This design was run with a modified .lib file in place of the original IHP SG13G2 PDK's. Gate delays, capacitances and power were changed (see the excerpt below), so these are not the results of the original IHP SG13G2. The PDK's .lef, .gds and wire RC files are unchanged.

--- src/rtl/friscv_pkg.sv ---
// Shared types for the data-memory controller: access size, controller FSM
// states, and the alignment rule used to reject bad requests.
package friscv_pkg;

  localparam int unsigned ARCH = 32;

  typedef enum logic [1:0] {
    MEM_BYTE    = 2'b00,
    MEM_HALF    = 2'b01,
    MEM_WORD    = 2'b10,
    MEM_ILLEGAL = 2'b11
  } mem_size_t;

  typedef enum logic [2:0] {
    ST_IDLE    = 3'd0,
    ST_READ    = 3'd1,
    ST_CAPTURE = 3'd2,
    ST_MERGE   = 3'd3,
    ST_WRITE   = 3'd4,
    ST_RESP    = 3'd5
  } dmem_state_t;

  // Natural alignment check; the illegal size code always fails.
  function automatic logic is_misaligned(input mem_size_t size, input logic [1:0] lane);
    logic bad;
    case (size)
      MEM_BYTE: bad = 1'b0;
      MEM_HALF: bad = lane[0];
      MEM_WORD: bad = |lane;
      default:  bad = 1'b1;
    endcase
    return bad;
  endfunction

endpackage

--- src/rtl/mem_align.sv ---
// Lane steering for the data memory: extracts/extends load data and merges
// sub-word store data into a read word (little-endian byte lanes).
module mem_align
  import friscv_pkg::*;
#(
  parameter int unsigned DATA_W = ARCH
) (
  input  logic [DATA_W-1:0] rdata_in,
  input  logic [1:0]        lane_in,
  input  mem_size_t         size_in,
  input  logic              unsigned_in,
  input  logic [DATA_W-1:0] wdata_in,
  output logic [DATA_W-1:0] load_data_c,
  output logic [DATA_W-1:0] merged_c
);

  logic [4:0]        shift;
  logic [DATA_W-1:0] shifted;
  logic [DATA_W-1:0] mask;

  always_comb begin
    shift       = {lane_in, 3'b000};
    shifted     = rdata_in >> shift;
    load_data_c = shifted;
    mask        = '1;
    case (size_in)
      MEM_BYTE: begin
        load_data_c = unsigned_in ? DATA_W'(shifted[7:0])
                                  : {{(DATA_W-8){shifted[7]}}, shifted[7:0]};
        mask        = DATA_W'(8'hFF) << shift;
      end
      MEM_HALF: begin
        load_data_c = unsigned_in ? DATA_W'(shifted[15:0])
                                  : {{(DATA_W-16){shifted[15]}}, shifted[15:0]};
        mask        = DATA_W'(16'hFFFF) << shift;
      end
      default: ;
    endcase
    merged_c = (rdata_in & ~mask) | ((wdata_in << shift) & mask);
  end

endmodule

--- src/rtl/dmem_ctrl.sv ---
// Data-memory controller: one request at a time against a dual-port SRAM,
// loads via the read port, sub-word stores via read-modify-write.
module dmem_ctrl
  import friscv_pkg::*;
#(
  parameter int unsigned DATA_W = ARCH,
  parameter int unsigned ADDR_W = 12
) (
  input  logic              clk,
  input  logic              rst_n,
  input  logic              req_valid_in,
  output logic              req_ready_out,
  input  logic              req_we_in,
  input  logic [1:0]        req_size_in,
  input  logic              req_unsigned_in,
  input  logic [ADDR_W-1:0] req_addr_in,
  input  logic [DATA_W-1:0] req_wdata_in,
  output logic              rsp_valid_out,
  input  logic              rsp_ready_in,
  output logic [DATA_W-1:0] rsp_rdata_out,
  output logic              rsp_err_out,
  output logic [ADDR_W-1:0] sram_addr_a_out,
  output logic [DATA_W-1:0] sram_din_a_out,
  output logic              sram_we_a_out,
  output logic [ADDR_W-1:0] sram_addr_b_out,
  output logic              sram_en_b_out,
  input  logic [DATA_W-1:0] sram_dout_b_in
);

  dmem_state_t       state_q, state_d;
  logic              we_q, we_d;
  mem_size_t         size_q, size_d;
  logic              uns_q, uns_d;
  logic [1:0]        lane_q, lane_d;
  logic [DATA_W-1:0] wdata_q, wdata_d;
  logic              ready_q, ready_d;
  logic              rsp_valid_q, rsp_valid_d;
  logic [DATA_W-1:0] rsp_rdata_q, rsp_rdata_d;
  logic              rsp_err_q, rsp_err_d;
  logic [ADDR_W-1:0] sram_addr_q, sram_addr_d;
  logic [DATA_W-1:0] din_q, din_d;
  logic              we_a_q, we_a_d;
  logic              en_b_q, en_b_d;

  logic [DATA_W-1:0] load_data_c;
  logic [DATA_W-1:0] merged_c;
  logic              req_fire;
  mem_size_t         req_size;

  mem_align #(.DATA_W(DATA_W)) u_align (
    .rdata_in    (sram_dout_b_in),
    .lane_in     (lane_q),
    .size_in     (size_q),
    .unsigned_in (uns_q),
    .wdata_in    (wdata_q),
    .load_data_c (load_data_c),
    .merged_c    (merged_c)
  );

  assign req_fire = req_valid_in & ready_q;
  assign req_size = mem_size_t'(req_size_in);

  always_comb begin
    state_d     = state_q;
    we_d        = we_q;
    size_d      = size_q;
    uns_d       = uns_q;
    lane_d      = lane_q;
    wdata_d     = wdata_q;
    rsp_valid_d = rsp_valid_q;
    rsp_rdata_d = rsp_rdata_q;
    rsp_err_d   = rsp_err_q;
    sram_addr_d = sram_addr_q;
    din_d       = din_q;
    we_a_d      = 1'b0;
    en_b_d      = 1'b0;

    case (state_q)
      ST_IDLE: begin
        if (req_fire) begin
          we_d    = req_we_in;
          size_d  = req_size;
          uns_d   = req_unsigned_in;
          lane_d  = req_addr_in[1:0];
          wdata_d = req_wdata_in;
          if (is_misaligned(req_size, req_addr_in[1:0])) begin
            state_d     = ST_RESP;
            rsp_valid_d = 1'b1;
            rsp_err_d   = 1'b1;
            rsp_rdata_d = '0;
          end else begin
            sram_addr_d = {req_addr_in[ADDR_W-1:2], 2'b00};
            if (req_we_in && req_size == MEM_WORD) begin
              state_d = ST_WRITE;
              we_a_d  = 1'b1;
              din_d   = req_wdata_in;
            end else begin
              state_d = ST_READ;
              en_b_d  = 1'b1;
            end
          end
        end
      end
      ST_READ: begin
        // Read data arrives next cycle; a sub-word store writes it back then.
        if (we_q) begin
          state_d = ST_MERGE;
          we_a_d  = 1'b1;
        end else begin
          state_d = ST_CAPTURE;
        end
      end
      ST_CAPTURE: begin
        state_d     = ST_RESP;
        rsp_valid_d = 1'b1;
        rsp_err_d   = 1'b0;
        rsp_rdata_d = load_data_c;
      end
      ST_MERGE, ST_WRITE: begin
        state_d     = ST_RESP;
        rsp_valid_d = 1'b1;
        rsp_err_d   = 1'b0;
        rsp_rdata_d = '0;
      end
      ST_RESP: begin
        if (rsp_ready_in) begin
          state_d     = ST_IDLE;
          rsp_valid_d = 1'b0;
          rsp_err_d   = 1'b0;
          rsp_rdata_d = '0;
        end
      end
      default: state_d = ST_IDLE;
    endcase

    ready_d = (state_d == ST_IDLE);
  end

  always_ff @(posedge clk or negedge rst_n) begin
    if (!rst_n) begin
      state_q     <= ST_IDLE;
      we_q        <= 1'b0;
      size_q      <= MEM_BYTE;
      uns_q       <= 1'b0;
      lane_q      <= 2'b00;
      wdata_q     <= '0;
      ready_q     <= 1'b0;
      rsp_valid_q <= 1'b0;
      rsp_rdata_q <= '0;
      rsp_err_q   <= 1'b0;
      sram_addr_q <= '0;
      din_q       <= '0;
      we_a_q      <= 1'b0;
      en_b_q      <= 1'b0;
    end else begin
      state_q     <= state_d;
      we_q        <= we_d;
      size_q      <= size_d;
      uns_q       <= uns_d;
      lane_q      <= lane_d;
      wdata_q     <= wdata_d;
      ready_q     <= ready_d;
      rsp_valid_q <= rsp_valid_d;
      rsp_rdata_q <= rsp_rdata_d;
      rsp_err_q   <= rsp_err_d;
      sram_addr_q <= sram_addr_d;
      din_q       <= din_d;
      we_a_q      <= we_a_d;
      en_b_q      <= en_b_d;
    end
  end

  assign req_ready_out   = ready_q;
  assign rsp_valid_out   = rsp_valid_q;
  assign rsp_rdata_out   = rsp_rdata_q;
  assign rsp_err_out     = rsp_err_q;
  assign sram_addr_a_out = sram_addr_q;
  assign sram_addr_b_out = sram_addr_q;
  assign sram_we_a_out   = we_a_q;
  assign sram_en_b_out   = en_b_q;
  // Merged word depends on read data that only exists during MERGE.
  assign sram_din_a_out  = (state_q == ST_MERGE) ? merged_c : din_q;

endmodule

--- config.mk ---
export PLATFORM = ihp-sg13g2
export DESIGN_NAME = dmem_ctrl
export DESIGN_NICKNAME = d
export VERILOG_FILES = /design/src/rtl/friscv_pkg.sv /design/src/rtl/mem_align.sv /design/src/rtl/dmem_ctrl.sv
export SDC_FILE = /design/constraint.sdc
export NUM_CORES = 1
export LEC_CHECK = 0
export BUFFER_PORTS_ARGS = -buffer_cell sg13g2_buf_1
export CAP_MARGIN = 5
export CORE_MARGIN = 20
export CORE_UTILIZATION = 45
export CTS_CLUSTER_SIZE = 4
export DETAILED_ROUTE_END_ITERATION = 12
export HOLD_SLACK_MARGIN = 0.03
export LIB_FILES = /design/modified/sg13g2_stdcell_typ_1p20V_25C.lib
export PLACE_DENSITY = 0.72
export SLEW_MARGIN = 20
export SYNTH_ARGS = -nofsm -noshare
export SYNTH_HDL_FRONTEND = slang
export SYNTH_SLANG_ARGS = --single-unit
--- constraint.sdc ---
create_clock -name clk -period 2.8 [get_ports clk]
set_input_delay 0.28 -clock clk [delete_from_list [all_inputs] [get_ports clk]]
set_output_delay 0.28 -clock clk [all_outputs]
set_load 0.02 [all_outputs]
--- ihp-sg13g2_excerpts/config.mk ---
# From ihp-sg13g2/config.mk (excerpt)
# The design's config.mk overrides what is set with ?=.
export DONT_USE_CELLS += \
sg13g2_lgcp_1 \
sg13g2_sighold \
sg13g2_slgcp_1 \
sg13g2_dfrbp_2
export IO_PLACER_V ?= Metal2
export IO_PLACER_H ?= Metal3
export MIN_ROUTING_LAYER    ?= Metal2
export MAX_ROUTING_LAYER    ?= Metal5
--- ihp-sg13g2_excerpts/tech.lef ---
# From ihp-sg13g2/lef/sg13g2_tech.lef (excerpt)
LAYER Metal2
  TYPE ROUTING ;
  DIRECTION VERTICAL ;
  PITCH 0.48 ;
  WIDTH 0.20 ;
END Metal2
LAYER Metal3
  TYPE ROUTING ;
  DIRECTION HORIZONTAL ;
  PITCH 0.42 ;
  WIDTH 0.20 ;
END Metal3
LAYER Metal4
  TYPE ROUTING ;
  DIRECTION VERTICAL ;
  PITCH 0.48 ;
  WIDTH 0.20 ;
END Metal4
LAYER Metal5
  TYPE ROUTING ;
  DIRECTION HORIZONTAL ;
  PITCH 0.42 ;
  WIDTH 0.20 ;
END Metal5
# From ihp-sg13g2/lef/sg13g2_stdcell.lef (excerpt)
SITE CoreSite
  CLASS CORE ;
  SIZE 0.48 BY 3.78 ;
END CoreSite
--- ihp-sg13g2_excerpts/setRC.tcl ---
# From ihp-sg13g2/setRC.tcl (excerpt)
# Resistance in kohm and capacitance in pF, per um of wire. Final timing uses extracted values instead.
set_layer_rc -layer Metal2 -resistance 2.53519E-03 -capacitance 1.69121E-04
set_layer_rc -layer Metal3 -resistance 1.54329E-03 -capacitance 1.82832E-04
set_layer_rc -layer Metal4 -resistance 6.31424E-04 -capacitance 1.66454E-04
set_layer_rc -layer Metal5 -resistance 6.84051E-04 -capacitance 8.57431E-05
set_wire_rc -signal -resistance 2.07259E-03 -capacitance 1.73072E-04
set_wire_rc -clock -resistance 2.48603E-03 -capacitance 1.44812E-04
--- ihp-sg13g2_excerpts/modified/cells.lib ---
/* modified .lib (not the original values) */
/* An excerpt, not the whole library; the values are the modified ones that the flow read. It holds,
   for a selection of cell families, the type with the most instances after synthesis (run 1). It
   also covers part of the worst setup path after layout (run 1). Some of that path's arcs have
   their delay table, with only the index points near the path's slews and loads. Where several
   tables fit an arc's edges, the slowest sets its delay; tables that set no delay on this path are
   left out. The other tables are samples, cut to their first index points. Everything else is left
   out. */
/* /design/modified/sg13g2_stdcell_typ_1p20V_25C.lib (modified) */
library (sg13g2_stdcell_typ_1p20V_25C) {
  delay_model : table_lookup;
  capacitive_load_unit (1,pf);
  leakage_power_unit : "1pW";
  time_unit : "1ns";
  voltage_unit : "1V";
  input_threshold_pct_fall : 50;
  input_threshold_pct_rise : 50;
  nom_voltage : 1.2;
  output_threshold_pct_fall : 50;
  output_threshold_pct_rise : 50;
  slew_lower_threshold_pct_fall : 20;
  slew_lower_threshold_pct_rise : 20;
  slew_upper_threshold_pct_fall : 80;
  slew_upper_threshold_pct_rise : 80;
  power_lut_template (POWER_7x7ds1) {
    variable_1 : input_transition_time;
    variable_2 : total_output_net_capacitance;
  }
  lu_table_template (TIMING_DELAY_7x7ds1) {
    variable_1 : input_net_transition;
    variable_2 : total_output_net_capacitance;
  }
  power_lut_template (passive_POWER_7x1ds1) {
    variable_1 : input_transition_time;
  }
  cell (sg13g2_a21oi_1) {
    area : 9.072;
    cell_leakage_power : 123.635;
    pin (Y) {
      direction : "output";
      function : "!((A1*A2)+B1)";
      timing () {
        related_pin : "A1";
        timing_sense : negative_unate;
        timing_type : combinational;
        cell_rise (TIMING_DELAY_7x7ds1) {
          index_1 ("0.0186, 0.0966, 0.174");
          index_2 ("0.001, 0.0234");
          values ( \
            "0.0708344, 0.269842", \
            "0.109698, 0.318855", \
            "0.130972, 0.360063" \
          );
        }
      }
      internal_power () {
        related_pin : "B1";
        rise_power (POWER_7x7ds1) {
          index_1 ("0.0186, 0.0966");
          index_2 ("0.001, 0.0234, 0.039");
          values ( \
            "0.0040568, 0.00486621, 0.00479154", \
            "0.00394927, 0.00441602, 0.0045029" \
          );
        }
      }
    }
    pin (A1) {
      direction : "input";
      capacitance : 0.00373726;
      rise_capacitance : 0.00370254;
      fall_capacitance : 0.00377198;
    }
    pin (A2) {
      direction : "input";
      capacitance : 0.00378137;
      rise_capacitance : 0.00383882;
      fall_capacitance : 0.00372392;
    }
    pin (B1) {
      direction : "input";
      capacitance : 0.00356908;
      rise_capacitance : 0.00365651;
      fall_capacitance : 0.00348166;
    }
  }
  cell (sg13g2_and4_1) {
    area : 14.5152;
    cell_leakage_power : 223.306;
    pin (X) {
      direction : "output";
      function : "(A*B*C*D)";
      timing () {
        related_pin : "A";
        timing_sense : positive_unate;
        timing_type : combinational;
        cell_rise (TIMING_DELAY_7x7ds1) {
          index_1 ("0.0186, 0.0966, 0.174");
          index_2 ("0.001, 0.0234, 0.039");
          values ( \
            "0.122886, 0.212382, 0.261595", \
            "0.155369, 0.245606, 0.294732", \
            "0.181899, 0.273127, 0.32258" \
          );
        }
      }
    }
    pin (A) {
      direction : "input";
      capacitance : 0.00327028;
      rise_capacitance : 0.00325183;
      fall_capacitance : 0.00328873;
    }
    pin (B) {
      direction : "input";
      capacitance : 0.00344419;
      rise_capacitance : 0.00349176;
      fall_capacitance : 0.00339661;
    }
    pin (C) {
      direction : "input";
      capacitance : 0.00343784;
      rise_capacitance : 0.00349826;
      fall_capacitance : 0.00337743;
    }
    pin (D) {
      direction : "input";
      capacitance : 0.00344883;
      rise_capacitance : 0.00352227;
      fall_capacitance : 0.00337537;
    }
  }
  cell (sg13g2_buf_1) {
    area : 7.2576;
    cell_leakage_power : 145.618;
    pin (X) {
      direction : "output";
      function : "A";
      timing () {
        related_pin : "A";
        timing_sense : positive_unate;
        timing_type : combinational;
        cell_fall (TIMING_DELAY_7x7ds1) {
          index_1 ("0.0186, 0.0966");
          index_2 ("0.001, 0.0234, 0.039");
          values ( \
            "0.0674538, 0.1381, 0.182751", \
            "0.109416, 0.181934, 0.226669" \
          );
        }
      }
    }
    pin (A) {
      direction : "input";
      capacitance : 0.00271607;
      rise_capacitance : 0.00275128;
      fall_capacitance : 0.00268086;
    }
  }
  cell (sg13g2_buf_8) {
    area : 23.5872;
    pin (X) {
      direction : "output";
      function : "A";
      timing () {
        related_pin : "A";
        timing_sense : positive_unate;
        timing_type : combinational;
        cell_fall (TIMING_DELAY_7x7ds1) {
          index_1 ("0.0186, 0.0966, 0.174");
          index_2 ("0.001, 0.1872, 0.312");
          values ( \
            "0.0806922, 0.164588, 0.210307", \
            "0.128253, 0.213697, 0.259493", \
            "0.159919, 0.248133, 0.293948" \
          );
        }
      }
    }
    pin (A) {
      direction : "input";
      capacitance : 0.0102789;
      rise_capacitance : 0.0104506;
      fall_capacitance : 0.0101073;
    }
  }
  cell (sg13g2_dfrbpq_1) {
    area : 48.9888;
    cell_leakage_power : 786.195;
    pin (Q) {
      direction : "output";
      function : "IQ";
      timing () {
        related_pin : "CLK";
        timing_sense : non_unate;
        timing_type : rising_edge;
        cell_rise (TIMING_DELAY_7x7ds1) {
          index_1 ("0.0186, 0.0966, 0.174");
          index_2 ("0.001, 0.0234");
          values ( \
            "0.204769, 0.290238", \
            "0.253987, 0.34021", \
            "0.287613, 0.373677" \
          );
        }
      }
    }
    pin (CLK) {
      direction : "input";
      capacitance : 0.00299125;
      rise_capacitance : 0.0032069;
      fall_capacitance : 0.00273967;
      internal_power () {
        rise_power (passive_POWER_7x1ds1) {
          index_1 ("0.0186, 0.0966, 0.174");
          values ( \
            "0.0184482, 0.017803, 0.0178471" \
          );
        }
      }
    }
    pin (D) {
      direction : "input";
      capacitance : 0.00153319;
      rise_capacitance : 0.00152229;
      fall_capacitance : 0.0015441;
    }
    pin (RESET_B) {
      direction : "input";
      capacitance : 0.00549359;
      rise_capacitance : 0.00550432;
      fall_capacitance : 0.00548465;
    }
    ff (IQ,IQN) {
      clear : "RESET_B'";
      clocked_on : "CLK";
      next_state : "D";
    }
  }
  cell (sg13g2_inv_1) {
    area : 5.4432;
    cell_leakage_power : 76.2339;
    pin (Y) {
      direction : "output";
      function : "!(A)";
      timing () {
        related_pin : "A";
        timing_sense : negative_unate;
        timing_type : combinational;
        cell_rise (TIMING_DELAY_7x7ds1) {
          index_1 ("0.0186, 0.0966, 0.174");
          index_2 ("0.001, 0.0234, 0.039");
          values ( \
            "0.0285849, 0.118007, 0.17811", \
            "0.0553684, 0.177057, 0.239555", \
            "0.0687484, 0.223832, 0.293619" \
          );
        }
      }
    }
    pin (A) {
      direction : "input";
      capacitance : 0.00364166;
      rise_capacitance : 0.00370738;
      fall_capacitance : 0.00357595;
    }
  }
  cell (sg13g2_mux2_1) {
    area : 18.144;
    cell_leakage_power : 293.143;
    pin (X) {
      direction : "output";
      function : "(!S*A0)+(S*A1)";
      timing () {
        related_pin : "A0";
        timing_sense : positive_unate;
        timing_type : combinational;
        cell_rise (TIMING_DELAY_7x7ds1) {
          index_1 ("0.0186, 0.0966");
          index_2 ("0.001, 0.0234");
          values ( \
            "0.104202, 0.197346", \
            "0.151042, 0.244625" \
          );
        }
      }
      internal_power () {
        related_pin : "S";
        rise_power (POWER_7x7ds1) {
          index_1 ("0.0186, 0.0966, 0.174");
          index_2 ("0.001, 0.0234");
          values ( \
            "0.00889523, 0.00926822", \
            "0.00880572, 0.0091598", \
            "0.00877515, 0.00905984" \
          );
        }
      }
    }
    pin (A0) {
      direction : "input";
      capacitance : 0.00311422;
      rise_capacitance : 0.00316177;
      fall_capacitance : 0.00306665;
    }
    pin (A1) {
      direction : "input";
      capacitance : 0.00323076;
      rise_capacitance : 0.00327813;
      fall_capacitance : 0.0031834;
    }
    pin (S) {
      direction : "input";
      capacitance : 0.00565635;
      rise_capacitance : 0.00570818;
      fall_capacitance : 0.00560451;
    }
  }
  cell (sg13g2_nand2_1) {
    area : 7.2576;
    cell_leakage_power : 101.557;
    pin (Y) {
      direction : "output";
      function : "!(A*B)";
      timing () {
        related_pin : "B";
        timing_sense : negative_unate;
        timing_type : combinational;
        cell_rise (TIMING_DELAY_7x7ds1) {
          index_1 ("0.0186, 0.0966, 0.174");
          index_2 ("0.001, 0.0234");
          values ( \
            "0.0338932, 0.115503", \
            "0.0668628, 0.170845", \
            "0.0844005, 0.215168" \
          );
        }
      }
    }
    pin (A) {
      direction : "input";
      capacitance : 0.00406916;
      rise_capacitance : 0.00412797;
      fall_capacitance : 0.00401035;
    }
    pin (B) {
      direction : "input";
      capacitance : 0.00419915;
      rise_capacitance : 0.0043654;
      fall_capacitance : 0.00403288;
    }
  }
  cell (sg13g2_nor2b_2) {
    area : 12.7008;
    pin (Y) {
      direction : "output";
      function : "!(A+!B_N)";
      timing () {
        related_pin : "B_N";
        timing_sense : positive_unate;
        timing_type : combinational;
        cell_rise (TIMING_DELAY_7x7ds1) {
          index_1 ("0.0186, 0.0966");
          index_2 ("0.001, 0.0468");
          values ( \
            "0.142974, 0.389447", \
            "0.212183, 0.458871" \
          );
        }
      }
    }
    pin (A) {
      direction : "input";
      capacitance : 0.0058418;
      rise_capacitance : 0.00600282;
      fall_capacitance : 0.00568079;
    }
    pin (B_N) {
      direction : "input";
      capacitance : 0.00276088;
      rise_capacitance : 0.00280677;
      fall_capacitance : 0.002715;
    }
  }
  cell (sg13g2_nor3_1) {
    area : 9.072;
    cell_leakage_power : 143.577;
    pin (Y) {
      direction : "output";
      function : "!(A+B+C)";
    }
    pin (A) {
      direction : "input";
      capacitance : 0.00310131;
      rise_capacitance : 0.00305923;
      fall_capacitance : 0.00314337;
    }
    pin (B) {
      direction : "input";
      capacitance : 0.00311293;
      rise_capacitance : 0.00310303;
      fall_capacitance : 0.00312284;
    }
    pin (C) {
      direction : "input";
      capacitance : 0.00298572;
      rise_capacitance : 0.00306547;
      fall_capacitance : 0.00290598;
    }
  }
  cell (sg13g2_o21ai_1) {
    area : 9.072;
    cell_leakage_power : 207.69;
    pin (Y) {
      direction : "output";
      function : "!((A1+A2)*B1)";
      timing () {
        related_pin : "B1";
        timing_sense : negative_unate;
        timing_type : combinational;
        when : "(!A1 * A2)";
        cell_fall (TIMING_DELAY_7x7ds1) {
          index_1 ("0.0186, 0.0966");
          index_2 ("0.001, 0.0234");
          values ( \
            "0.0314485, 0.129184", \
            "0.0528583, 0.169852" \
          );
        }
      }
    }
    pin (A1) {
      direction : "input";
      capacitance : 0.0034727;
      rise_capacitance : 0.00356811;
      fall_capacitance : 0.00337729;
    }
    pin (A2) {
      direction : "input";
      capacitance : 0.00344082;
      rise_capacitance : 0.00363337;
      fall_capacitance : 0.00324827;
    }
    pin (B1) {
      direction : "input";
      capacitance : 0.00330592;
      rise_capacitance : 0.00339861;
      fall_capacitance : 0.00321323;
    }
  }
  cell (sg13g2_or2_1) {
    area : 9.072;
    cell_leakage_power : 204.513;
    pin (X) {
      direction : "output";
      function : "(A+B)";
      timing () {
        related_pin : "A";
        timing_sense : positive_unate;
        timing_type : combinational;
        cell_rise (TIMING_DELAY_7x7ds1) {
          index_1 ("0.0186, 0.0966, 0.174");
          index_2 ("0.001, 0.0234, 0.039");
          values ( \
            "0.0648217, 0.140692, 0.19064", \
            "0.10756, 0.184032, 0.234041", \
            "0.135122, 0.212594, 0.262555" \
          );
        }
      }
    }
    pin (A) {
      direction : "input";
      capacitance : 0.00301187;
      rise_capacitance : 0.00300035;
      fall_capacitance : 0.00302339;
    }
    pin (B) {
      direction : "input";
      capacitance : 0.00280249;
      rise_capacitance : 0.00286573;
      fall_capacitance : 0.00273923;
    }
  }
  cell (sg13g2_tielo) {
    area : 7.2576;
    cell_leakage_power : 99.4986;
    pin (L_LO) {
      direction : "output";
      function : "0";
    }
  }
}
# results with the modified .lib
# Use of the excerpt's cells after synthesis (run 1)
[synth_cells_by_type]
columns = ["lib_cell", "count", "area_um2"]
rows = [
  ["dfrbpq_1", 120, 5878.7],
  ["mux2_1", 116, 2104.7],
  ["a21oi_1", 74, 671.3],
  ["nand2_1", 59, 428.2],
  ["buf_1", 56, 406.4],
  ["o21ai_1", 53, 480.8],
  ["nor3_1", 21, 190.5],
  ["inv_1", 21, 114.3],
  ["buf_8", 4, 94.3],
  ["nor2b_2", 3, 38.1],
  ["or2_1", 2, 18.1],
  ["and4_1", 1, 14.5],
  ["tielo", 1, 7.3],
  ["other types (14)", 114, 1176.6],
  ["total", 645, 11623.9],
]

# Slew, load and delay along the final worst setup path (run 1)
# With extracted wires. A load is pins plus wire; the timer also models wire resistance, so a delay can differ from the table's value at that load.
[layout_launch]
path_kind = "register to output"
launch_clock_arrival_ns = 0.5276
[layout_arcs]
columns = ["lib_cell", "pins", "edges", "input_wire_delay_ns", "input_transition_ns", "fanout", "load_pF", "cell_delay_ns"]
rows = [
  ["dfrbpq_1", "CLK to Q", "rise to rise", 0.0000, 0.0319, 2, 0.0130, 0.2590],
  ["buf_4", "A to X", "rise to rise", 0.0002, 0.0806, 8, 0.0373, 0.1715],
  ["nor2b_2", "B_N to Y", "rise to rise", 0.0002, 0.0687, 2, 0.0134, 0.2539],
  ["nand2_2", "B to Y", "rise to fall", 0.0001, 0.1646, 4, 0.0298, 0.1918],
  ["buf_8", "A to X", "fall to fall", 0.0006, 0.1675, 6, 0.0282, 0.1701],
  ["buf_2", "A to X", "fall to fall", 0.0002, 0.0402, 8, 0.0479, 0.1710],
  ["buf_8", "A to X", "fall to fall", 0.0014, 0.1055, 6, 0.0274, 0.1440],
  ["buf_1", "A to X", "fall to fall", 0.0002, 0.0361, 4, 0.0213, 0.1411],
  ["nand2_1", "B to Y", "fall to rise", 0.0002, 0.0948, 1, 0.0058, 0.0884],
  ["o21ai_1", "B1 to Y", "rise to fall", 0.0001, 0.0640, 1, 0.0050, 0.0633],
  ["buf_1", "A to X", "fall to fall", 0.0000, 0.0700, 1, 0.0257, 0.1732],
]
[layout_capture]
arrival_time_ns = 2.3584
t_required_ns = 2.5200
path_slack_ns = 0.1616

# results with the modified .lib
==> impl.org, run 1 <==
** Drt
- Total length of routed Metal4 wires :: 1.18 mm
- Sum of Metal3 wire segment lengths after detailed routing :: 14.5 mm
- Once detail routing completed, the nets flagged for antenna violations numbered 0.
- DRC Markers :: 0
- Number of iterations in the first detailed-routing pass :: 5
- The detailed router put a total of 14.7 mm of wire on Metal2.
- The detailed router finished its first iteration with 346 violations.
- Number of vias per cell after detailed routing :: 6.31
- The routed design has 30.4 mm of wire.
- Dividing the detail-routed wire length by the instance count gives 32.2 um.
- Summing over every cut layer, the via total after detailed routing is 5,956.

** Cells and area
- Fraction of final layout cells with drive strength greater than 1 :: 9.22%
- The repair_antennas step left the layout with diodes totalling 0.
- Post-Layout Inst Area :: 15,400 um^2
- Fillers :: 1,180
- Leading cell type in the layout, fill and taps excluded :: sg13g2_buf_1
- In the final design database the tool counted 1,022 nets.
- In the layout the commonest cells are 249 x sg13g2_buf_1, 120 x sg13g2_dfrbpq_1, 116 x sg13g2_mux2_1, 72 x sg13g2_a21oi_1, 58 x sg13g2_nand2_1.
- After the flow finishes, the layout carries non-filler instances totaling 944.
- From synthesis to final layout, the design area changed by 32.1%.

** STA
- Final Setup Violations :: 0
- Count of pins over their slew limit :: 0
- Pins over their fanout limit :: 1
- For the pin with the worst max-slew slack, the measured transition is 0.726 ns.
- Across all hold checks on the routed design, the worst slack comes to 0.0520 ns.
- The number of failing hold endpoints at the final stage was 0.
- Across the routed clock network, the largest skew measured is 0.00768 ns.
- Static timing analysis puts the maximum clock frequency at 379 MHz.
- In the finished design, the share of the clock period the worst path needs comes to 94.2%.
- RSZ-0062 raised after global routing :: false
- For the final routed database, the setup TNS stands at 0 ns.
- Minimum clock period :: 2.64 ns
- Relative slew slack :: 71.0%

** Critical path
- Highest-delay cell along the critical path :: sg13g2_dfrbpq_1
- The worst setup path is launched from a flip-flop.
- Cell family with most CP delay :: buffers and inverters
- For the worst flop-to-flop path, the logic depth is 7.
- STA puts the critical path data required time at 2.52 ns.
- Type of the worst setup path :: flip-flop to output port
- Signal arrival time at the worst endpoint :: 2.36 ns
- Along the worst path, the maximum fanout reaches 8.
- Number of buffers and inverters on the critical path :: 6
- Cell Chain, Critical Path :: buf_4 > nor2b_2 > nand2_2 > buf_8 > buf_2 > buf_8 > buf_1 > nand2_1 > o21ai_1 > buf_1
- For this run, the slowest stage of the critical path takes 0.26 ns.
- Counting buffers and inverters, the worst setup path is 10 cells deep.
- The worst setup path is captured at an output port.

** Synth
- Mean area per synthesized cell :: 18.0 um^2
- Synthesis produced a netlist whose cell count is 645.
- Flip-flop and latch count after synthesis :: 120
- Of the synthesized area, sequential elements account for 50.6%.
- Cell area after technology mapping :: 11,600 um^2
- In this run, distinct cell masters in the synthesized netlist total 27.
- For this run, the number of Yosys warnings is 1.

** Placed design
- Post-place instance area :: 13,000 um^2
- The number of placed instances, taps included, is 842.
- Number of input and output port buffers inserted :: 172
- Estimated wirelength of the detail-placed design :: 24.0 mm
- RD Place Congestion :: 0.578

** Outcome
- Failing checks :: fanout limit
- Run status :: finished, violations left

** Power and ir drop
- Of the total power, the clock network draws 29.1%.
- Summed over all cells, the static leakage comes to 1180 nW.
- VDD sags by at most 0.0164 V.
- Part of the power in registers :: 44.3%
- The share of total power dissipated in combinational logic is 26.5%.
- For this design the total switching power over the nets is 0.00297 W.
- Internal power :: 0.0107 W
- Sw Share :: 21.7%
- Dividing total power by cell area gives a power density of 891 nW/um^2.

** Global routing
- The number of antenna violations at the first check in global routing came to 0.
- Entering global routing, the biggest net connects 17 pins.
- The total overflow left after global routing is 0.
- The first global-routing pass estimated 44.5 mm of wire.
- Via count of the first global-routing pass :: 6,062
- Global routing used 9.96% of the available tracks.

** Flow run
- Max capacitance violation total :: 0

** CTS
- Max Buffers Root-to-Sink :: 3
- Clock latency on the worst-skew pair :: 0.53 ns
- CTS built an H-tree with a depth of 5.
- CTS Root Cell :: sg13g2_buf_8
- After clock tree synthesis, the clock-pin slew on the worst setup and hold paths is 0.03 ns.
- The clock net in this run drives a total of 120 sinks.
- TritonCTS clock tree :: done
- Buffers inserted during clock tree synthesis total 49.

** Floorplanning
- In this run the horizontal extent of the chip is 201 um.
- The flow inserted 0 tap cells.
- Placeable core region :: 24,800 um^2
- The die covers 40,300 um^2.
- The floorplan has 41 rows.
- Starting Density :: 46.8%
- Ports :: 177
- Die outline height :: 201 um

** Hold path
- The path class of the tightest hold or removal check is input pin to flip-flop.
- Number of cells on the worst hold path :: 2
synth_stat cells, drive strengths merged:
cell type	n	area [um^2]
o21ai	53	481
a21oi	75	686
mux2	116	2100
nor2	13	94.3
a22oi	25	271
a221oi	9	131
a21o	11	140
and4	1	14.5
and2	1	9.07
dfrbpq	120	5880
nand3	1	9.07
or2	2	18.1
nor2b	16	156
nand2b	29	263
buf	66	561
and3	1	12.7
nand3b	3	38.1
tielo	1	7.26
nor3	22	207
nand2	59	428
inv	21	114
registers in the layout, summed over array words and instances (netlist names), 2 cells and up:
register and cells:
din_q 32, rsp_rdata_out 32, wdata_q 32, sram_addr_a_out 10, state_q 3, lane_q 2, size_q 2
repair_timing:
item / in CTS / in global routing
gates resized for setup: 4 / 16
setup endpoints to repair: 29 / 42
setup buffers: 1 / 7
pin swaps: 0 / 1
hold buffers: 32 / 5
gates cloned: 0 / 0
endpoints found under the hold margin: 45 / 5
power groups by stage:
stage                     clock, W  sequential, W  combinational (W)
final                      0.00399        0.00607            0.00363
after global routing       0.00410        0.00613            0.00389
after CTS                  0.00399        0.00606            0.00348
after detailed placement         0        0.00610            0.00340
after global placement           0        0.00607            0.00335
after floorplan                  0        0.00608            0.00229
layer usage:
metal | vias up | global-route usage, % | share of wire (%)
Metal5 | - | 0 | 0.023
Metal4 | 2 | 0.300 | 3.9
Metal3 | 182 | 16.8 | 48
Metal2 | 2828 | 23.5 | 48
Metal1 | 2944 | - | -
layout make-up:
cell class | instances | area [um^2] | area share [%]
clock buffers | 57 | 1580 | 10.3
inverters | 21 | 114 | 0.745
multi-input cells | 437 | 5090 | 33.2
flip-flops and latches | 120 | 5880 | 38.3
tie cells | 4 | 29.0 | 0.189
repair buffers | 305 | 2660 | 17.4
metrics by stage:
stage | total power, W | setup slack (ns) | util [%]
2_1_floorplan | 0.00837 | 0.720 | -
6_report | 0.0137 | 0.162 | 61.8
4_1_cts | 0.0135 | 0.0326 | 60.9
3_3_place_gp | 0.00942 | 0.243 | 52.4
3_5_place_dp | 0.00950 | 0.153 | 52.4
5_1_grt | 0.0141 | 0.00355 | 61.8
cells by family after synthesis:
kind of cell	count (synthesis)	synth area share, %
compound gates	173	14.7
buf+inv	87	5.81
flops	120	50.6
mux	116	18.1
other cells	1	0.0624
simple gates	148	10.8
final timing paths:
check,from,to,slack [ns]
max,state_q[1]$_DFF_PN0_,sram_din_a_out[1],0.16
min,req_wdata_in[26],din_q[26]$_DFFE_PN0P_,0.05
max reg2reg,state_q[0]$_DFF_PN0_,wdata_q[2]$_DFFE_PN0P_,0.17
min reg2reg,rsp_rdata_out[0]$_DFFE_PN0P_,rsp_rdata_out[0]$_DFFE_PN0P_,0.38
max in group asynchronous,rst_n,din_q[3]$_DFFE_PN0P_,1.69
min in group asynchronous,rst_n,wdata_q[13]$_DFFE_PN0P_,0.43
No activity file was read; power rests on OpenSTA's default activity.
==> run 2, diff against run 1 <==
--- a/config.mk
+++ b/config.mk
@@ -5,6 +5,7 @@
 export SDC_FILE = /design/constraint.sdc
 export NUM_CORES = 1
 export LEC_CHECK = 0
+export ABC_AREA = 1
 export BUFFER_PORTS_ARGS = -buffer_cell sg13g2_buf_1
 export CAP_MARGIN = 5
 export CORE_MARGIN = 20
@@ -13,7 +14,7 @@
 export DETAILED_ROUTE_END_ITERATION = 12
 export HOLD_SLACK_MARGIN = 0.03
 export LIB_FILES = /design/modified/sg13g2_stdcell_typ_1p20V_25C.lib
-export PLACE_DENSITY = 0.72
+export PLACE_DENSITY = 0.71
 export SLEW_MARGIN = 20
 export SYNTH_ARGS = -nofsm -noshare
 export SYNTH_HDL_FRONTEND = slang
# results with the modified .lib
==> impl.org, run 2 <==
** Outcome
- The flow ran to the end, but the final reports show violations.
- The checks that failed: fanout limit.

** CTS
- Worst-path clk slew :: 0.03 ns (about the same)
- The clock latency reported for the late side of the worst-skew pair was 0.54 ns (about the same).
- TritonCTS Buffers :: 49 (unchanged)
- Number of clock sinks :: 120 (unchanged)
- CTS Root Cell :: sg13g2_buf_8
- TritonCTS clock tree :: done
- The maximum buffer depth of the clock tree came to 3 (unchanged).
- H-Tree Depth :: 5 (unchanged)

** Drt
- The length of routed Metal3 wiring came to 14.1 mm (-3.4%).
- Drt wl/cell :: 26.4 um (-18%)
- Total length of routed Metal4 wires :: 1.68 mm (+42%)
- The via-per-instance ratio is 5.73 (-9.2%).
- The total routed wire length on the Metal2 layer came to 16.5 mm (+12%).
- The final routed DRC violation total is 0 (unchanged).
- DRT Wirelength :: 32.2 mm (+6.0%)
- The violation count after the first detailed-routing iteration is 391 (+13%).
- The number of iterations in the first detailed-routing pass came to 5 (unchanged).
- The post-detailed-route count of antenna-violating nets was 0 (unchanged).
- Vias after detailed routing :: 7,009 (+18%)

** Cells and area
- Final net count :: 1,301 (+27%)
- The antenna diode count is 0 (unchanged).
- Fraction of final layout cells with drive strength greater than 1 :: 7.03% (-2.2 points)
- The register area came to 5880 um^2 (unchanged).
- Relative to the synthesized area, the layout overhead comes to 31.5%.
- Filler-free cell count of the finished design :: 1,223 (+30%)
- Fillers :: 1,408 (+19%)
- The footprint of the multi-input gates came to 5230 um^2 (+2.9%).
- Commonest cells after routing, fill and taps aside :: 272 x sg13g2_buf_1, 243 x sg13g2_nand2_1, 225 x sg13g2_o21ai_1, 120 x sg13g2_dfrbpq_1, 89 x sg13g2_inv_1
- The library cell used most frequently in the layout, excluding fill and tap cells, is sg13g2_buf_1.

** Floorplanning
- Placement Rows :: 42 (+2.4%)
- Ports :: 177 (unchanged)
- The y dimension of the die was 205 um (+2.2%).
- The die outline area came to 42,000 um^2 (+4.4%).
- The core box area was 26,100 um^2 (+5.2%).
- The initial core utilization came to 46.9% (+0.11 points).
- Tap cells :: 0 (unchanged)
- Die Width :: 205 um (+2.2%)

** Synth
- Mean area per synthesized cell :: 13.6 um^2 (-25%)
- The total of flip-flops plus latches after synthesis was 120 (unchanged).
- Cell count after synthesis :: 902 (+40%)
- Most numerous cell types in the synthesized netlist :: 244 x sg13g2_nand2_1, 225 x sg13g2_o21ai_1, 120 x sg13g2_dfrbpq_1
- The cell area after synthesis came to 12,300 um^2 (+5.4%).
- Share of the synthesized area in the top cell type :: 48.0% (-2.6 points)
- Main area contributors after synthesis :: sg13g2_dfrbpq_1 48%, sg13g2_o21ai_1 17%, sg13g2_nand2_1 14%
- Number of different library cells in the post-synthesis netlist :: 24 (-11%)
- Yosys instantiated no cell more often than sg13g2_nand2_1.
- Part of the Yosys area used for sequential elements :: 48.0% (-2.6 points)
- The count of yosys warnings during synthesis is 1 (unchanged).
- Primary FF master, synth :: sg13g2_dfrbpq_1
- Cell taking the most area after synthesis :: sg13g2_dfrbpq_1

** Global routing
- The number of global-route vias before repair came to 6,968 (+15%).
- The total overflow reported by the global router came to 0 (unchanged).
- The first-pass GRT wire length is 48.1 mm (+8.1%).
- The all-layer global routing usage is 10.2% (+0.20 points).
- The number of antenna violations at the first check in global routing is 0 (unchanged).
- Pin count of the biggest net entering global routing :: 17 (unchanged)

** Placed design
- Dpl cells :: 1,118 (+33%)
- Number of input and output port buffers inserted :: 172 (unchanged)
- Estimated wirelength of the detail-placed design :: 26.0 mm (+8.4%)
- RD Place Congestion :: 0.537 (-7.1%)

** STA
- The worst slew slack as a fraction of its limit is 75.6% (+4.6 points).
- The number of failing hold endpoints at the final stage came to 0 (unchanged).
- The peak clock frequency supported by timing came to 382 MHz (+0.75%).
- The max-fanout violation count came to 1 (unchanged).
- The final setup TNS was 0 ns (unchanged).
- The setup-violating endpoint count in the final report came to 0 (unchanged).
- Minimum clock period :: 2.62 ns (-0.0196 ns)
- The part of the cycle the worst path needs is 93.5% (-0.70 points).
- Setup repair after global routing left no endpoint under its margin.
- The worst clock skew on the final layout came to 0.0148 ns (+0.00709 ns).
- The count of pins over their slew limit came to 0 (unchanged).
- The pin slew with the least headroom to its limit was 0.611 ns (-0.115 ns).

** Critical path
- The top fanout value on the critical path came to 8 (unchanged).
- Cell family with most CP delay :: buffers and inverters
- Signal arrival time at the worst endpoint :: 2.34 ns (-0.02 ns)
- Number of buffers and inverters on the critical path :: 5 (-1)
- Crit-path max cell delay :: 0.29 ns (+0.03 ns)
- Data required, critical path :: 2.52 ns (about the same)
- The worst setup path is launched from a flip-flop.
- Cell Chain, Critical Path :: inv_1 > buf_1 > buf_2 > buf_2 > nand3_1 > a21oi_1 > a21o_1 > buf_1
- The worst setup path is of the flip-flop to output port kind.
- The worst setup path is captured at an output port.
- Highest-delay cell along the critical path :: sg13g2_dfrbpq_1

** Power and ir drop
- PwrDens :: 826 nW/um^2 (-7.3%)
- The leakage power total came to 1180 nW (+0.56%).
- Worst ir drop on vdd :: 0.0189 V (+15%)

** Flow run
- The max-capacitance violation count was 0 (unchanged).

** Hold path
- The min-delay analysis places its worst path in the category input pin to flip-flop.
## run 2: layout make-up
| class | instances | area share, % |
|---|---|---|
| timing repair buffer | 334 | 17.8 |
| clock buffer | 57 | 9.78 |
| tie | 4 | 0.180 |
| inverter | 94 | 3.27 |
| multi-input combinational | 614 | 32.5 |
| sequential | 120 | 36.5 |
## run 2: per-stage QoR
stage               hold WS (ns)  instance area [um^2]  util [%]  power [W]  setup slack (ns)
finish                     0.110                 16100      61.7     0.0133             0.181
global route              0.0791                 16100      61.7     0.0138           0.00229
CTS                       0.0395                 16100      61.5     0.0133            0.0254
detailed placement         0.381                 13700      52.6    0.00925             0.537
global placement           0.372                 13700      52.6    0.00922             0.563
floorplan                  0.358                 12300         -    0.00817              1.10
## run 2: timing repair
item                                    CTS  global route
hold buffers                             46             1
endpoints found under the setup margin    4            27
pin swaps                                 0             2
gates resized for setup                   2            13
setup buffers                             0             1
endpoints found under the hold margin    76             1
## run 2: cells by family after synthesis
logic type      synth area share (%)
buf+inv                         9.34
compound gates                  18.8
mux                             1.63
flops                           48.0
simple gates                    22.2
other cells                   0.0592
## run 2: worst paths after layout
kind | start | endpoint | slack, ns | cells after the start
hold reg to reg | din_q[23]$_DFFE_PN0P_ | din_q[23]$_DFFE_PN0P_ | 0.39 | 2
hold / removal | req_addr_in[0] | lane_q[0]$_DFFE_PN0P_ | 0.11 | 3
max in group asynchronous | rst_n | state_q[2]$_DFF_PN0_ | 1.78 | 3
setup / recovery | lane_q[1]$_DFFE_PN0P_ | sram_din_a_out[5] | 0.18 | 8
min in group asynchronous | rst_n | din_q[26]$_DFFE_PN0P_ | 0.21 | 1
setup reg to reg | state_q[2]$_DFF_PN0_ | din_q[29]$_DFFE_PN0P_ | 0.67 | 8
## run 2: tightest hold or removal path, stage by stage
cell and delay (ns):
sg13g2_buf_1 0.10, sg13g2_nand2_1 0.07, sg13g2_o21ai_1 0.11
## run 2: where the power goes
group / internal, W / switching [W]
logic: 0.00143 / 0.00210
clock network: 0.00324 / 0.000747
registers: 0.00550 / 0.000316
## run 2: per-layer routing
metal / vias up / global-route usage [%] / share of wire [%]
Metal1: 3638 / - / -
Metal3: 239 / 15.8 / 44
Metal5: - / 0 / 0
Metal4: 0 / 0.253 / 5.2
Metal2: 3132 / 25.7 / 51
==> run 3, diff against run 2 <==
--- a/config.mk
+++ b/config.mk
@@ -14,6 +14,7 @@
 export DETAILED_ROUTE_END_ITERATION = 12
 export HOLD_SLACK_MARGIN = 0.03
 export LIB_FILES = /design/modified/sg13g2_stdcell_typ_1p20V_25C.lib
+export MAX_ROUTING_LAYER = Metal4
 export PLACE_DENSITY = 0.71
 export SLEW_MARGIN = 20
 export SYNTH_ARGS = -nofsm -noshare
# results with the modified .lib
==> impl.org, run 3 (synthesis results as in run 2) <==
** Power and ir drop
- The share of power burned in the clock network is 29.9% (about the same).
- The design internal power came to 0.0102 W (about the same).
- The sequential fraction of design power came to 43.6% (about the same).
- The leakage power total was 1180 nW (about the same).
- The peak ir drop on the vdd network is 0.0190 V (+0.76%).
- The total power per unit cell area was 827 nW/um^2 (about the same).
- Power dissipated by switching net loads :: 0.00316 W (about the same)
- Sw Share :: 23.7% (about the same)
- The logic gate share of total power was 26.5% (about the same).

** Critical path
- Cell repeated most along the worst path :: sg13g2_buf_1
- Worst Reg2Reg Path Length in Cells :: 8 (unchanged)
- The worst setup path is captured at an output port.
- The critical path goes through buf_1 > buf_1 > buf_1 > nand3_1 > o21ai_1 > o21ai_1 > o21ai_1 > buf_1.
- Crit-path max cell delay :: 0.31 ns (+0.02 ns)
- Highest-delay cell along the critical path :: sg13g2_dfrbpq_1
- The count of buffering cells on the critical path with inverters included was 4 (-1).
- Type of the worst setup path :: flip-flop to output port
- The arrival time of data at the critical path endpoint came to 2.36 ns (+0.02 ns).
- The top fanout value on the critical path came to 8 (unchanged).
- Cell family with most CP delay :: buffers and inverters
- Number of cells on the critical path :: 8 (unchanged)
- Data required, critical path :: 2.52 ns (about the same)
- Setup crit start kind :: flip-flop

** CTS
- TritonCTS Buffers :: 49 (unchanged)
- The clock transition time at the flip-flop clock pins of the worst setup and hold paths came to 0.03 ns (about the same).
- The clock net sink count is 120 (unchanged).
- TritonCTS clock tree :: done
- CTS Root Cell :: sg13g2_buf_8
- The maximum level of the CTS H-tree is 5 (unchanged).
- Max Buffers Root-to-Sink :: 3 (unchanged)
- Clock latency on the worst-skew pair :: 0.54 ns (about the same)

** STA
- Setup repair after global routing left no endpoint under its margin.
- Setup TNS :: 0 ns (unchanged)
- The max-fanout violation count was 1 (unchanged).
- The setup-violating endpoint count in the final report came to 0 (unchanged).
- Relative slew slack :: 75.8% (+0.12 points)
- The count of pins over their slew limit is 0 (unchanged).
- The peak clock frequency supported by timing is 379 MHz (-0.73%).
- The clock period minus final worst setup slack is 2.64 ns (+0.0194 ns).
- The number of failing hold endpoints at the final stage came to 0 (unchanged).
- Worst-margin pin slew :: 0.608 ns (-0.00302 ns)
- Share of the cycle needed by the critical path after routing :: 94.2% (+0.69 points)
- Clock Skew :: 0.0182 ns (+0.00340 ns)

** Floorplanning
- Die Width :: 205 um (unchanged)
- The total number of placement rows came to 42 (unchanged).
- Placeable core region :: 26,100 um^2 (unchanged)
- The count of pins on the block boundary came to 177 (unchanged).
- The well-tap cell count was 0 (unchanged).
- The die outline area is 42,000 um^2 (unchanged).
- Die outline height :: 205 um (unchanged)
- The initial core utilization came to 46.9% (unchanged).

** Outcome
- The final reports fail on fanout limit.
- Run status :: finished, violations left

** Drt
- Drt wl/cell :: 26.3 um (-0.14%)
- The final routed DRC violation total was 0 (unchanged).
- Number of vias per cell after detailed routing :: 5.70 (-0.58%)
- Number of iterations in the first detailed-routing pass :: 4 (-1)
- DRT Wirelength :: 32.2 mm (-0.14%)
- The via count came to 6,968 (-0.58%).
- Detailed router's first-iteration violation count :: 410 (+4.9%)
- The post-detailed-route count of antenna-violating nets was 0 (unchanged).

** Global routing
- The first-pass GRT wire length is 48.2 mm (+0.28%).
- Via count of the first global-routing pass :: 6,991 (+0.33%)
- The pin count of the biggest net entering global routing is 17 (unchanged).
- Remaining Overflow, GRT :: 0 (unchanged)
- Tot GR Track Use :: 14.1% (+3.9 points)
- The number of antenna violations at the first check in global routing is 0 (unchanged).

** Cells and area
- Area overhead of the layout relative to synthesis :: 31.6% (about the same)
- The net count of the finished layout is 1,301 (unchanged).
- The antenna diode count was 0 (unchanged).
- The library cell used most frequently in the layout, excluding fill and tap cells, is sg13g2_buf_1.
- The post-layout instance count excluding filler cells was 1,223 (unchanged).
- Fraction of final layout cells with drive strength greater than 1 :: 7.11% (+0.082 points)
- The library cells used most frequently in the layout, excluding fill and tap cells, are 272 x sg13g2_buf_1, 243 x sg13g2_nand2_1, 225 x sg13g2_o21ai_1, 120 x sg13g2_dfrbpq_1, 88 x sg13g2_inv_1.

** Flow run
- Max capacitance violation total :: 0 (unchanged)

** Placed design
- Estimated wirelength of the detail-placed design :: 26.0 mm (unchanged)
- The count of input and output buffers was 172 (unchanged).
- The global placement routability congestion was 0.667 (+24%).
- The placed instance count came to 1,118 (unchanged).

** Hold path
- Path type of the worst min-delay path :: input pin to flip-flop
- The count of cells along the worst hold path came to 3 (unchanged).
-- run 3: worst paths after layout --
| kind | start | end | slack, ns |
|---|---|---|---|
| setup reg to reg | state_q[1]$_DFF_PN0_ | din_q[29]$_DFFE_PN0P_ | 0.69 |
| setup / recovery | lane_q[1]$_DFFE_PN0P_ | sram_din_a_out[21] | 0.16 |
| min in group asynchronous | rst_n | din_q[26]$_DFFE_PN0P_ | 0.21 |
| max in group asynchronous | rst_n | state_q[2]$_DFF_PN0_ | 1.80 |
| hold / removal | req_addr_in[0] | lane_q[0]$_DFFE_PN0P_ | 0.11 |
| hold reg to reg | din_q[23]$_DFFE_PN0P_ | din_q[23]$_DFFE_PN0P_ | 0.39 |
-- run 3: per-stage QoR --
step	total power [W]	worst slack [ns]	hold WS, ns	util (%)	area (um^2)
floorplan	0.00817	1.10	0.358	-	12300
global placement	0.00922	0.563	0.372	52.6	13700
detailed placement	0.00925	0.537	0.381	52.6	13700
CTS	0.0133	0.0254	0.0395	61.5	16100
global route	0.0138	0.00922	0.0623	61.7	16100
finish	0.0133	0.162	0.113	61.7	16100
-- run 3: what timing repair did --
action                     in CTS  in global routing
pin swaps                       0                  2
setup endpoints to repair       4                 26
setup buffers                   0                  1
hold buffers                   46                  1
hold endpoints to repair       76                  1
gates resized for setup         2                 14
-- run 3: per-layer routing --
| layer | track usage (%) | vias up | wire length, um |
|---|---|---|---|
| Metal1 | - | 3643 | - |
| Metal2 | 25.7 | 3113 | 16700 |
| Metal3 | 15.8 | 212 | 14000 |
| Metal4 | 0.253 | 0 | 1480 |
| Metal5 | - | - | 0 |
-- run 3: power by group through the flow --
stage	registers, W	logic [W]	clock network, W
global route	0.00587	0.00385	0.00411
global placement	0.00584	0.00338	0
finish	0.00581	0.00353	0.00399
floorplan	0.00591	0.00226	0
detailed placement	0.00586	0.00339	0
CTS	0.00582	0.00349	0.00400
-- run 3: worst min-delay path: stages --
cell and delay, ns:
sg13g2_buf_1 0.10, sg13g2_nand2_1 0.07, sg13g2_o21ai_1 0.11
-- run 3: layout make-up --
type                    instances  area (um^2)
multi-input cells             614         5230
flip-flops and latches        120         5880
tie cells                       4         29.0
clock buffers                  57         1580
repair buffers                334         2880
fillers                      1409        10000
inverters                      94          530
